$ cat src/rtl/game_frame_sequencer_if.sv
// Handshake/bus bundle for game_frame_sequencer: frame trigger, key input,
// collision handshake and the per-frame update strobes.
interface game_frame_sequencer_if;
    logic       vblank_start;
    logic       key_valid;
    logic [7:0] key_code;
    logic [1:0] paddle_dx;
    logic [1:0] paddle_dy;
    logic       paddle_step;
    logic       ball_step;
    logic       collide_req;
    logic       collide_done;
    logic       goal_hit;
    logic       win_cond;
    logic       score_inc;
    logic       score_clr;
    logic       pos_reset;
    logic       win_active;
    logic       busy;
    logic       overrun;
    logic       coll_err;

    modport master (
        input  vblank_start, key_valid, key_code, collide_done, goal_hit, win_cond,
        output paddle_dx, paddle_dy, paddle_step, ball_step, collide_req,
               score_inc, score_clr, pos_reset, win_active, busy, overrun, coll_err
    );

    modport slave (
        output vblank_start, key_valid, key_code, collide_done, goal_hit, win_cond,
        input  paddle_dx, paddle_dy, paddle_step, ball_step, collide_req,
               score_inc, score_clr, pos_reset, win_active, busy, overrun, coll_err
    );
endinterface

$ cat src/rtl/game_frame_sequencer.sv
// Once-per-frame scheduler: paddle, ball, collision, scoring, win-screen hold.
// Optional pause key (scan code 0x4D) is compiled in with `define GAME_PAUSE_EN.
module game_frame_sequencer #(
    parameter int unsigned PADDLE_DIV   = 1,
    parameter int unsigned BALL_DIV     = 2,
    parameter int unsigned WIN_FRAMES   = 180,
    parameter int unsigned COLL_TIMEOUT = 255
) (
    input  logic                   sysclk,
    input  logic                   rst,
    game_frame_sequencer_if.master bus
);
    typedef enum logic [2:0] {
        S_IDLE, S_PADDLE, S_BALL, S_COLLIDE, S_SCORE, S_WIN
    } state_t;

    localparam int unsigned WIN_W = $clog2(WIN_FRAMES + 1);
    localparam int unsigned TO_W  = $clog2(COLL_TIMEOUT + 1);

    state_t           r_state;
    logic [7:0]       r_pdiv;
    logic [7:0]       r_bdiv;
    logic [TO_W-1:0]  r_wait;
    logic [WIN_W-1:0] r_wcnt;
    logic [1:0]       r_dx;
    logic [1:0]       r_dy;
    logic             r_pend_valid;
    logic [7:0]       r_pend_code;
    logic             r_paddle_step;
    logic             r_ball_step;
    logic             r_collide_req;
    logic             r_score_inc;
    logic             r_score_clr;
    logic             r_pos_reset;
    logic             r_win_active;
    logic             r_busy;
    logic             r_overrun;
    logic             r_coll_err;
`ifdef GAME_PAUSE_EN
    logic             r_paused;
`endif

    logic       w_key_in;
    logic       w_apply;
    logic       w_frame_go;
    logic [7:0] w_code;
    logic [1:0] w_dx;
    logic [1:0] w_dy;

    function automatic logic is_move_key(input logic [7:0] c);
        return (c == 8'h1C) || (c == 8'h23) || (c == 8'h1D) || (c == 8'h1B) || (c == 8'hF0);
    endfunction

    // A fresh key in IDLE outranks whatever was parked during the sequence.
    always_comb begin
        w_key_in = bus.key_valid && is_move_key(bus.key_code);
        w_code   = w_key_in ? bus.key_code : r_pend_code;
        w_apply  = (r_state == S_IDLE) && !r_win_active && (w_key_in || r_pend_valid);
        w_dx     = r_dx;
        w_dy     = r_dy;
        case (w_code)
            8'h1C:   w_dx = 2'b11;
            8'h23:   w_dx = 2'b01;
            8'h1D:   w_dy = 2'b11;
            8'h1B:   w_dy = 2'b01;
            8'hF0:   begin w_dx = 2'b00; w_dy = 2'b00; end
            default: ;
        endcase
`ifdef GAME_PAUSE_EN
        w_frame_go = !r_paused;
`else
        w_frame_go = 1'b1;
`endif
    end

    always_ff @(posedge sysclk) begin
        if (rst) begin
            r_state       <= S_IDLE;
            r_pdiv        <= '0;
            r_bdiv        <= '0;
            r_wait        <= '0;
            r_wcnt        <= '0;
            r_dx          <= '0;
            r_dy          <= '0;
            r_pend_valid  <= 1'b0;
            r_pend_code   <= '0;
            r_paddle_step <= 1'b0;
            r_ball_step   <= 1'b0;
            r_collide_req <= 1'b0;
            r_score_inc   <= 1'b0;
            r_score_clr   <= 1'b0;
            r_pos_reset   <= 1'b0;
            r_win_active  <= 1'b0;
            r_busy        <= 1'b0;
            r_overrun     <= 1'b0;
            r_coll_err    <= 1'b0;
`ifdef GAME_PAUSE_EN
            r_paused      <= 1'b0;
`endif
        end else begin
            r_paddle_step <= 1'b0;
            r_ball_step   <= 1'b0;
            r_score_inc   <= 1'b0;
            r_score_clr   <= 1'b0;
            r_pos_reset   <= 1'b0;

            if (bus.vblank_start && (r_state != S_IDLE))
                r_overrun <= 1'b1;

            if (w_apply) begin
                r_dx <= w_dx;
                r_dy <= w_dy;
            end
            if (r_state == S_IDLE) begin
                r_pend_valid <= 1'b0;
            end else if (w_key_in && !r_win_active) begin
                r_pend_valid <= 1'b1;
                r_pend_code  <= bus.key_code;
            end
`ifdef GAME_PAUSE_EN
            if (bus.key_valid && (bus.key_code == 8'h4D) && !r_win_active)
                r_paused <= !r_paused;
`endif

            // Strobes are registered on entry, so each is high during its own state.
            case (r_state)
                S_IDLE: begin
                    if (bus.vblank_start) begin
                        if (r_win_active) begin
                            r_state <= S_WIN;
                            r_busy  <= 1'b1;
                            if (r_wcnt == WIN_W'(WIN_FRAMES - 1)) begin
                                r_pos_reset <= 1'b1;
                                r_score_clr <= 1'b1;
                                r_wcnt      <= '0;
                            end else begin
                                r_wcnt <= r_wcnt + WIN_W'(1);
                            end
                        end else if (w_frame_go) begin
                            r_state       <= S_PADDLE;
                            r_busy        <= 1'b1;
                            r_paddle_step <= (r_pdiv == 8'(PADDLE_DIV - 1));
                            r_pdiv        <= (r_pdiv == 8'(PADDLE_DIV - 1)) ? 8'd0 : r_pdiv + 8'd1;
                        end
                    end
                end
                S_PADDLE: begin
                    r_state     <= S_BALL;
                    r_ball_step <= (r_bdiv == 8'(BALL_DIV - 1));
                    r_bdiv      <= (r_bdiv == 8'(BALL_DIV - 1)) ? 8'd0 : r_bdiv + 8'd1;
                end
                S_BALL: begin
                    r_state       <= S_COLLIDE;
                    r_collide_req <= 1'b1;
                    r_wait        <= '0;
                end
                S_COLLIDE: begin
                    if (bus.collide_done) begin
                        r_state       <= S_SCORE;
                        r_collide_req <= 1'b0;
                        r_score_inc   <= bus.goal_hit;
                        r_pos_reset   <= bus.goal_hit;
                        if (bus.goal_hit && bus.win_cond) begin
                            r_win_active <= 1'b1;
                            r_dx         <= '0;
                            r_dy         <= '0;
                            r_pend_valid <= 1'b0;
                        end
                    end else if (r_wait == TO_W'(COLL_TIMEOUT - 1)) begin
                        r_state       <= S_IDLE;
                        r_busy        <= 1'b0;
                        r_collide_req <= 1'b0;
                        r_coll_err    <= 1'b1;
                    end else begin
                        r_wait <= r_wait + TO_W'(1);
                    end
                end
                S_SCORE: begin
                    r_state <= S_IDLE;
                    r_busy  <= 1'b0;
                end
                S_WIN: begin
                    if (r_score_clr)
                        r_win_active <= 1'b0;
                    r_state <= S_IDLE;
                    r_busy  <= 1'b0;
                end
                default: begin
                    r_state <= S_IDLE;
                    r_busy  <= 1'b0;
                end
            endcase
        end
    end

    assign bus.paddle_dx   = r_dx;
    assign bus.paddle_dy   = r_dy;
    assign bus.paddle_step = r_paddle_step;
    assign bus.ball_step   = r_ball_step;
    assign bus.collide_req = r_collide_req;
    assign bus.score_inc   = r_score_inc;
    assign bus.score_clr   = r_score_clr;
    assign bus.pos_reset   = r_pos_reset;
    assign bus.win_active  = r_win_active;
    assign bus.busy        = r_busy;
    assign bus.overrun     = r_overrun;
    assign bus.coll_err    = r_coll_err;
endmodule

$ cat src/flat_wrapper.sv
// flat-port wrapper written by rule: the top's interface ports become plain ports
module game_frame_sequencer_flat 
#(
    parameter int unsigned PADDLE_DIV   = 1,
    parameter int unsigned BALL_DIV     = 2,
    parameter int unsigned WIN_FRAMES   = 180,
    parameter int unsigned COLL_TIMEOUT = 255
)
  (sysclk, rst, bus_vblank_start, bus_key_valid, bus_key_code, bus_collide_done, bus_goal_hit, bus_win_cond, bus_paddle_dx, bus_paddle_dy, bus_paddle_step, bus_ball_step, bus_collide_req, bus_score_inc, bus_score_clr, bus_pos_reset, bus_win_active, bus_busy, bus_overrun, bus_coll_err);
  game_frame_sequencer_if bus_i ();
  input  logic sysclk;
  input  logic rst;
  input wire logic [$bits(bus_i.vblank_start)-1:0] bus_vblank_start;
  input wire logic [$bits(bus_i.key_valid)-1:0] bus_key_valid;
  input wire logic [$bits(bus_i.key_code)-1:0] bus_key_code;
  input wire logic [$bits(bus_i.collide_done)-1:0] bus_collide_done;
  input wire logic [$bits(bus_i.goal_hit)-1:0] bus_goal_hit;
  input wire logic [$bits(bus_i.win_cond)-1:0] bus_win_cond;
  output wire logic [$bits(bus_i.paddle_dx)-1:0] bus_paddle_dx;
  output wire logic [$bits(bus_i.paddle_dy)-1:0] bus_paddle_dy;
  output wire logic [$bits(bus_i.paddle_step)-1:0] bus_paddle_step;
  output wire logic [$bits(bus_i.ball_step)-1:0] bus_ball_step;
  output wire logic [$bits(bus_i.collide_req)-1:0] bus_collide_req;
  output wire logic [$bits(bus_i.score_inc)-1:0] bus_score_inc;
  output wire logic [$bits(bus_i.score_clr)-1:0] bus_score_clr;
  output wire logic [$bits(bus_i.pos_reset)-1:0] bus_pos_reset;
  output wire logic [$bits(bus_i.win_active)-1:0] bus_win_active;
  output wire logic [$bits(bus_i.busy)-1:0] bus_busy;
  output wire logic [$bits(bus_i.overrun)-1:0] bus_overrun;
  output wire logic [$bits(bus_i.coll_err)-1:0] bus_coll_err;
  assign bus_i.vblank_start = bus_vblank_start;
  assign bus_i.key_valid = bus_key_valid;
  assign bus_i.key_code = bus_key_code;
  assign bus_i.collide_done = bus_collide_done;
  assign bus_i.goal_hit = bus_goal_hit;
  assign bus_i.win_cond = bus_win_cond;
  assign bus_paddle_dx = bus_i.paddle_dx;
  assign bus_paddle_dy = bus_i.paddle_dy;
  assign bus_paddle_step = bus_i.paddle_step;
  assign bus_ball_step = bus_i.ball_step;
  assign bus_collide_req = bus_i.collide_req;
  assign bus_score_inc = bus_i.score_inc;
  assign bus_score_clr = bus_i.score_clr;
  assign bus_pos_reset = bus_i.pos_reset;
  assign bus_win_active = bus_i.win_active;
  assign bus_busy = bus_i.busy;
  assign bus_overrun = bus_i.overrun;
  assign bus_coll_err = bus_i.coll_err;
  game_frame_sequencer #(.PADDLE_DIV(PADDLE_DIV), .BALL_DIV(BALL_DIV), .WIN_FRAMES(WIN_FRAMES), .COLL_TIMEOUT(COLL_TIMEOUT)) u_core (.sysclk(sysclk), .rst(rst), .bus(bus_i));
endmodule
$ cat config.mk
export PLATFORM = asap7
export DESIGN_NAME = game_frame_sequencer_flat
export DESIGN_NICKNAME = d
export VERILOG_FILES = /design/src/rtl/game_frame_sequencer_if.sv /design/src/rtl/game_frame_sequencer.sv /design/src/flat_wrapper.sv
export SDC_FILE = /design/constraint.sdc
export NUM_CORES = 1
export LEC_CHECK = 0
export ABC_AREA = 0
export BUFFER_PORTS_ARGS = -buffer_cell BUFx4_ASAP7_75t_R
export CAP_MARGIN = 20
export CORE_ASPECT_RATIO = 0.6
export CORE_MARGIN = 1.2
export CORE_UTILIZATION = 50
export CORNER = WC
export CTS_CLUSTER_DIAMETER = 20
export DETAILED_ROUTE_END_ITERATION = 7
export GPL_TIMING_DRIVEN = 0
export HOLD_SLACK_MARGIN = 5.0
export PLACE_DENSITY = 0.71
export SYNTH_ARGS = -nofsm -noshare
export SYNTH_HDL_FRONTEND = slang
export SYNTH_SLANG_ARGS = --single-unit
$ cat constraint.sdc
# times in ps, capacitances in fF
create_clock -name sysclk -period 710 [get_ports sysclk]
set_input_delay 0 -clock sysclk [delete_from_list [all_inputs] [get_ports sysclk]]
set_output_delay 0 -clock sysclk [all_outputs]
set_load 2 [all_outputs]
==> results.py <==
metrics = {
    "outcome": {
        "status": "finished clean",
    },
    "power_and_ir_drop": {
        "leakage_uw": 0.7152,
        "switchingPower_uw": 37.60,
        "seqPwrFrac_pct": 48.8,
        "sw_frac_of_total_pct": 23.08,
        "p_comb_share_pct": 12.5,
        "pwr-share-clk_pct": 38.7,
        "irDropWorstVdd_mv": 0.7458,
        "p_per_area_nw_per_um2": 3186,
        "p_int_uw": 124.6,
    },
    "die": {
        "num_rows": 26,
        "io_pins": 29,
        "start_util_pct": 51.89,
        "dieArea_sq_um": 139.4,
        "die_h_um": 9.638,
        "die_x_um": 14.46,
        "coreArea_sq_um": 84.16,
    },
    "detailed_routing": {
        "vias": 3181,
        "drtIter0Drc": 55,
        "viasPerCell": 6.991,
        "wl_um": 821,
        "wl_m3_um": 332,
        "routedWlPerCell_um": 1.804,
        "drcViolationCount": 0,
        "wl_m2_um": 381,
        "route.antenna.remaining_nets": 0,
        "dr_wl_m4_um": 75,
        "drt_pre_antenna_iters": 4,
    },
    "final_layout": {
        "layout-drive-gt1-share_pct": 34.49,
        "syn_to_final_growth_pct": 17.06,
        "num-nets-final": 414,
        "fillerInstances": 448,
        "postLayoutCellArea_sq_um": 51.12,
        "antenna_cells": 0,
    },
    "critical_path": {
        "worstPathMaxFanout": 10,
        "r2r_cells": 8,
        "reg2reg_to": "u_core.r_pdiv[7]",
        "r2r_slack_ps": 188,
        "worstPathRequired_ps": 780,
        "r2r_start": "u_core.r_state[1]",
        "startpoint_type": "flop",
        "arrival_ps": 591,
        "crit_path_end_kind": "flop",
        "critPathKind": "flop to flop",
    },
    "synthesis": {
        "syn_area_sq_um": 43.67,
        "yosysUniqueCellTypes": 33,
        "synth_top_area_cell": "DFFHQNx1",
        "synthMostInstantiatedCell": "DFFHQNx1",
        "syn_nets": 358,
        "synth_top_cell_area_share_pct": 38.73,
        "async_flop_share_pct": 0,
        "synth-seq-cells": 58,
        "syn_avg_cell_area_sq_um": 0.1273,
        "ys.warnings.count": 1,
        "synth_common_cells": "58 x DFFHQNx1, 38 x INVx1, 29 x AND3x1, 29 x NAND2x1",
        "synth.area.top_cells": "DFFHQNx1 39%, AND3x1 5.8%, NAND2x1 5.8%, AND2x2 4.2%, OR3x1 4.2%",
        "synth_flop_cell": "DFFHQNx1",
        "yosysSeqAreaShare_pct": 38.73,
        "synthCells": 343,
    },
    "hold_path": {
        "hold_depth": 5,
        "min_path_type": "primary input to flop",
        "hold_start": "rst",
        "hold_end": "u_core.bus.score_clr",
    },
    "clock_network": {
        "htreeDepth": 3,
        "cts_tree": "built",
        "cts-root-buf": "BUFx4",
        "clkSinkCount": 58,
        "clk_latency_ps": 89,
        "path_clk_slew_ps": 30,
        "clockBufferDepth": 2,
        "cts_made_buffers": 9,
    },
    "timing": {
        "finalClockSkew_ps": 5.493,
        "rsz0062_at_grt": "false",
        "final_hold_viol_count": 0,
        "setup_slack_ps": 188.2,
        "fin_crit_ps": 521.8,
        "timing.fmax_mhz": 1916,
        "fin_hold_ws_ps": 13.44,
        "relSlewSlack_pct": 69.01,
        "setup_tns_ps": 0,
        "finalSetupViolCount": 0,
        "finalCritPeriodShare_pct": 73.50,
        "tightest_slew_ps": 99.15,
        "maxSlewViolCount": 0,
    },
    "placed_design": {
        "gp_congestion": 0.6111,
        "hpwl_um": 610,
        "place.port_buffers": 28,
        "place_ws_ps": 191.4,
        "place_area_sq_um": 48.04,
    },
    "grt": {
        "grt_pass1_wl_um": 1321,
        "grt_max_degree": 11,
        "grt_pass1_vias": 2939,
        "overflow": 0,
        "grt_usage_pct": 7.553,
    },
    "run": {
        "cap_violations": 0,
    },
}
==> worst max path at each step <==
stage	startpoint	to	slack, ps
2_1_floorplan	u_core.r_state[1]	u_core.r_pdiv[7]	216
3_3_place_gp	u_core.r_state[1]	u_core.r_pdiv[7]	196
3_5_place_dp	u_core.r_state[1]	u_core.r_pdiv[7]	191
4_1_cts	u_core.r_state[0]	u_core.r_pdiv[7]	190
5_1_grt	u_core.r_state[2]	u_core.r_pdiv[7]	174
6_report	u_core.r_state[1]	u_core.r_pdiv[7]	188
==> area by class of cell <==
class                           instances  area (sq um)  area share, %
Buffer                                 18         1.545          3.023
Clock buffer                           15         1.837          3.594
Inverter                               38         1.662          3.252
Multi-Input combinational cell        229         23.55          46.06
Sequential cell                        58         16.91          33.09
Tap cell                               52         1.516          2.966
Timing Repair Buffer                   45         4.097          8.015
==> layer usage <==
| metal | vias to the layer above | share of wire [%] | track usage (%) |
|---|---|---|---|
| M7 | - | 0 | 0 |
| M6 | 0 | 0 | 0 |
| M5 | 0 | 3.9 | 2.975 |
| M4 | 36 | 9.1 | 2.841 |
| M3 | 149 | 40 | 12.09 |
| M2 | 1690 | 46 | 19.18 |
| M1 | 1306 | - | - |
==> critical path, cell delays in order (launching register included) <==
cell,delay [ps]
DFFHQNx1,77
BUFx3,42
AND4x2,69
NAND2x1,31
OR4x1,78
OR3x1,67
OR3x1,57
XOR2x2,52
AND2x2,28
==> registers in the layout (all words and copies together), names as in the netlist, 2 cells and up <==
| register | flops |
|---|---|
| u_core.bus.paddle_dx | 2 |
| u_core.bus.paddle_dy | 2 |
| u_core.r_bdiv | 8 |
| u_core.r_pdiv | 8 |
| u_core.r_pend_code | 8 |
| u_core.r_state | 3 |
| u_core.r_wait | 8 |
| u_core.r_wcnt | 8 |
==> cells in the final DEF (no fill, tap or decap), types with 3 or more instances in the layout <==
cell	instances
BUFx2	24
XOR2x2	6
OR2x2	9
AOI211x1	3
BUFx4	37
AND3x1	29
NAND2x1	29
NOR2x1	13
DFFHQNx1	58
OA211x2	9
AO21x1	12
OA21x2	11
AND5x1	8
OR3x1	21
OR4x1	12
BUFx3	11
AND4x1	9
AOI21x1	5
OAI21x1	12
AOI221x1	3
OR5x1	5
INVx1	38
AND2x2	21
BUFx10	3
==> cell families after synthesis <==
| group | count (synthesis) | synth area share (%) |
|---|---|---|
| compound gates | 61 | 16.79 |
| xor+xnor | 8 | 2.972 |
| buf+inv | 56 | 7.346 |
| flops | 58 | 38.73 |
| simple gates | 160 | 34.16 |
==> stage by stage <==
step / std cells / util [%] / total power [uW]
finish: 455 / 60.74 / 162.9
global route: 455 / 60.74 / 167.2
CTS: 455 / 60.74 / 163.7
detailed placement: 423 / 57.09 / 101.4
global placement: 423 / 57.09 / 101.2
floorplan: 343 / - / 95.62
==> power by group through the flow <==
stage	logic (uW)	registers, uW	clock network [uW]
2_1_floorplan	13.4	82.2	0
3_3_place_gp	18.9	82.3	0
3_5_place_dp	19.0	82.3	0
4_1_cts	20.3	79.5	63.9
5_1_grt	21.2	79.5	66.5
6_report	20.3	79.4	63.1
==> timing repair <==
action                                 CTS  global route
hold buffers                            17             0
endpoints found under the hold margin   18             0
gates resized for setup                  0             0
setup buffers                            0             0
Note: power is estimated with default switching activity, not from simulation.
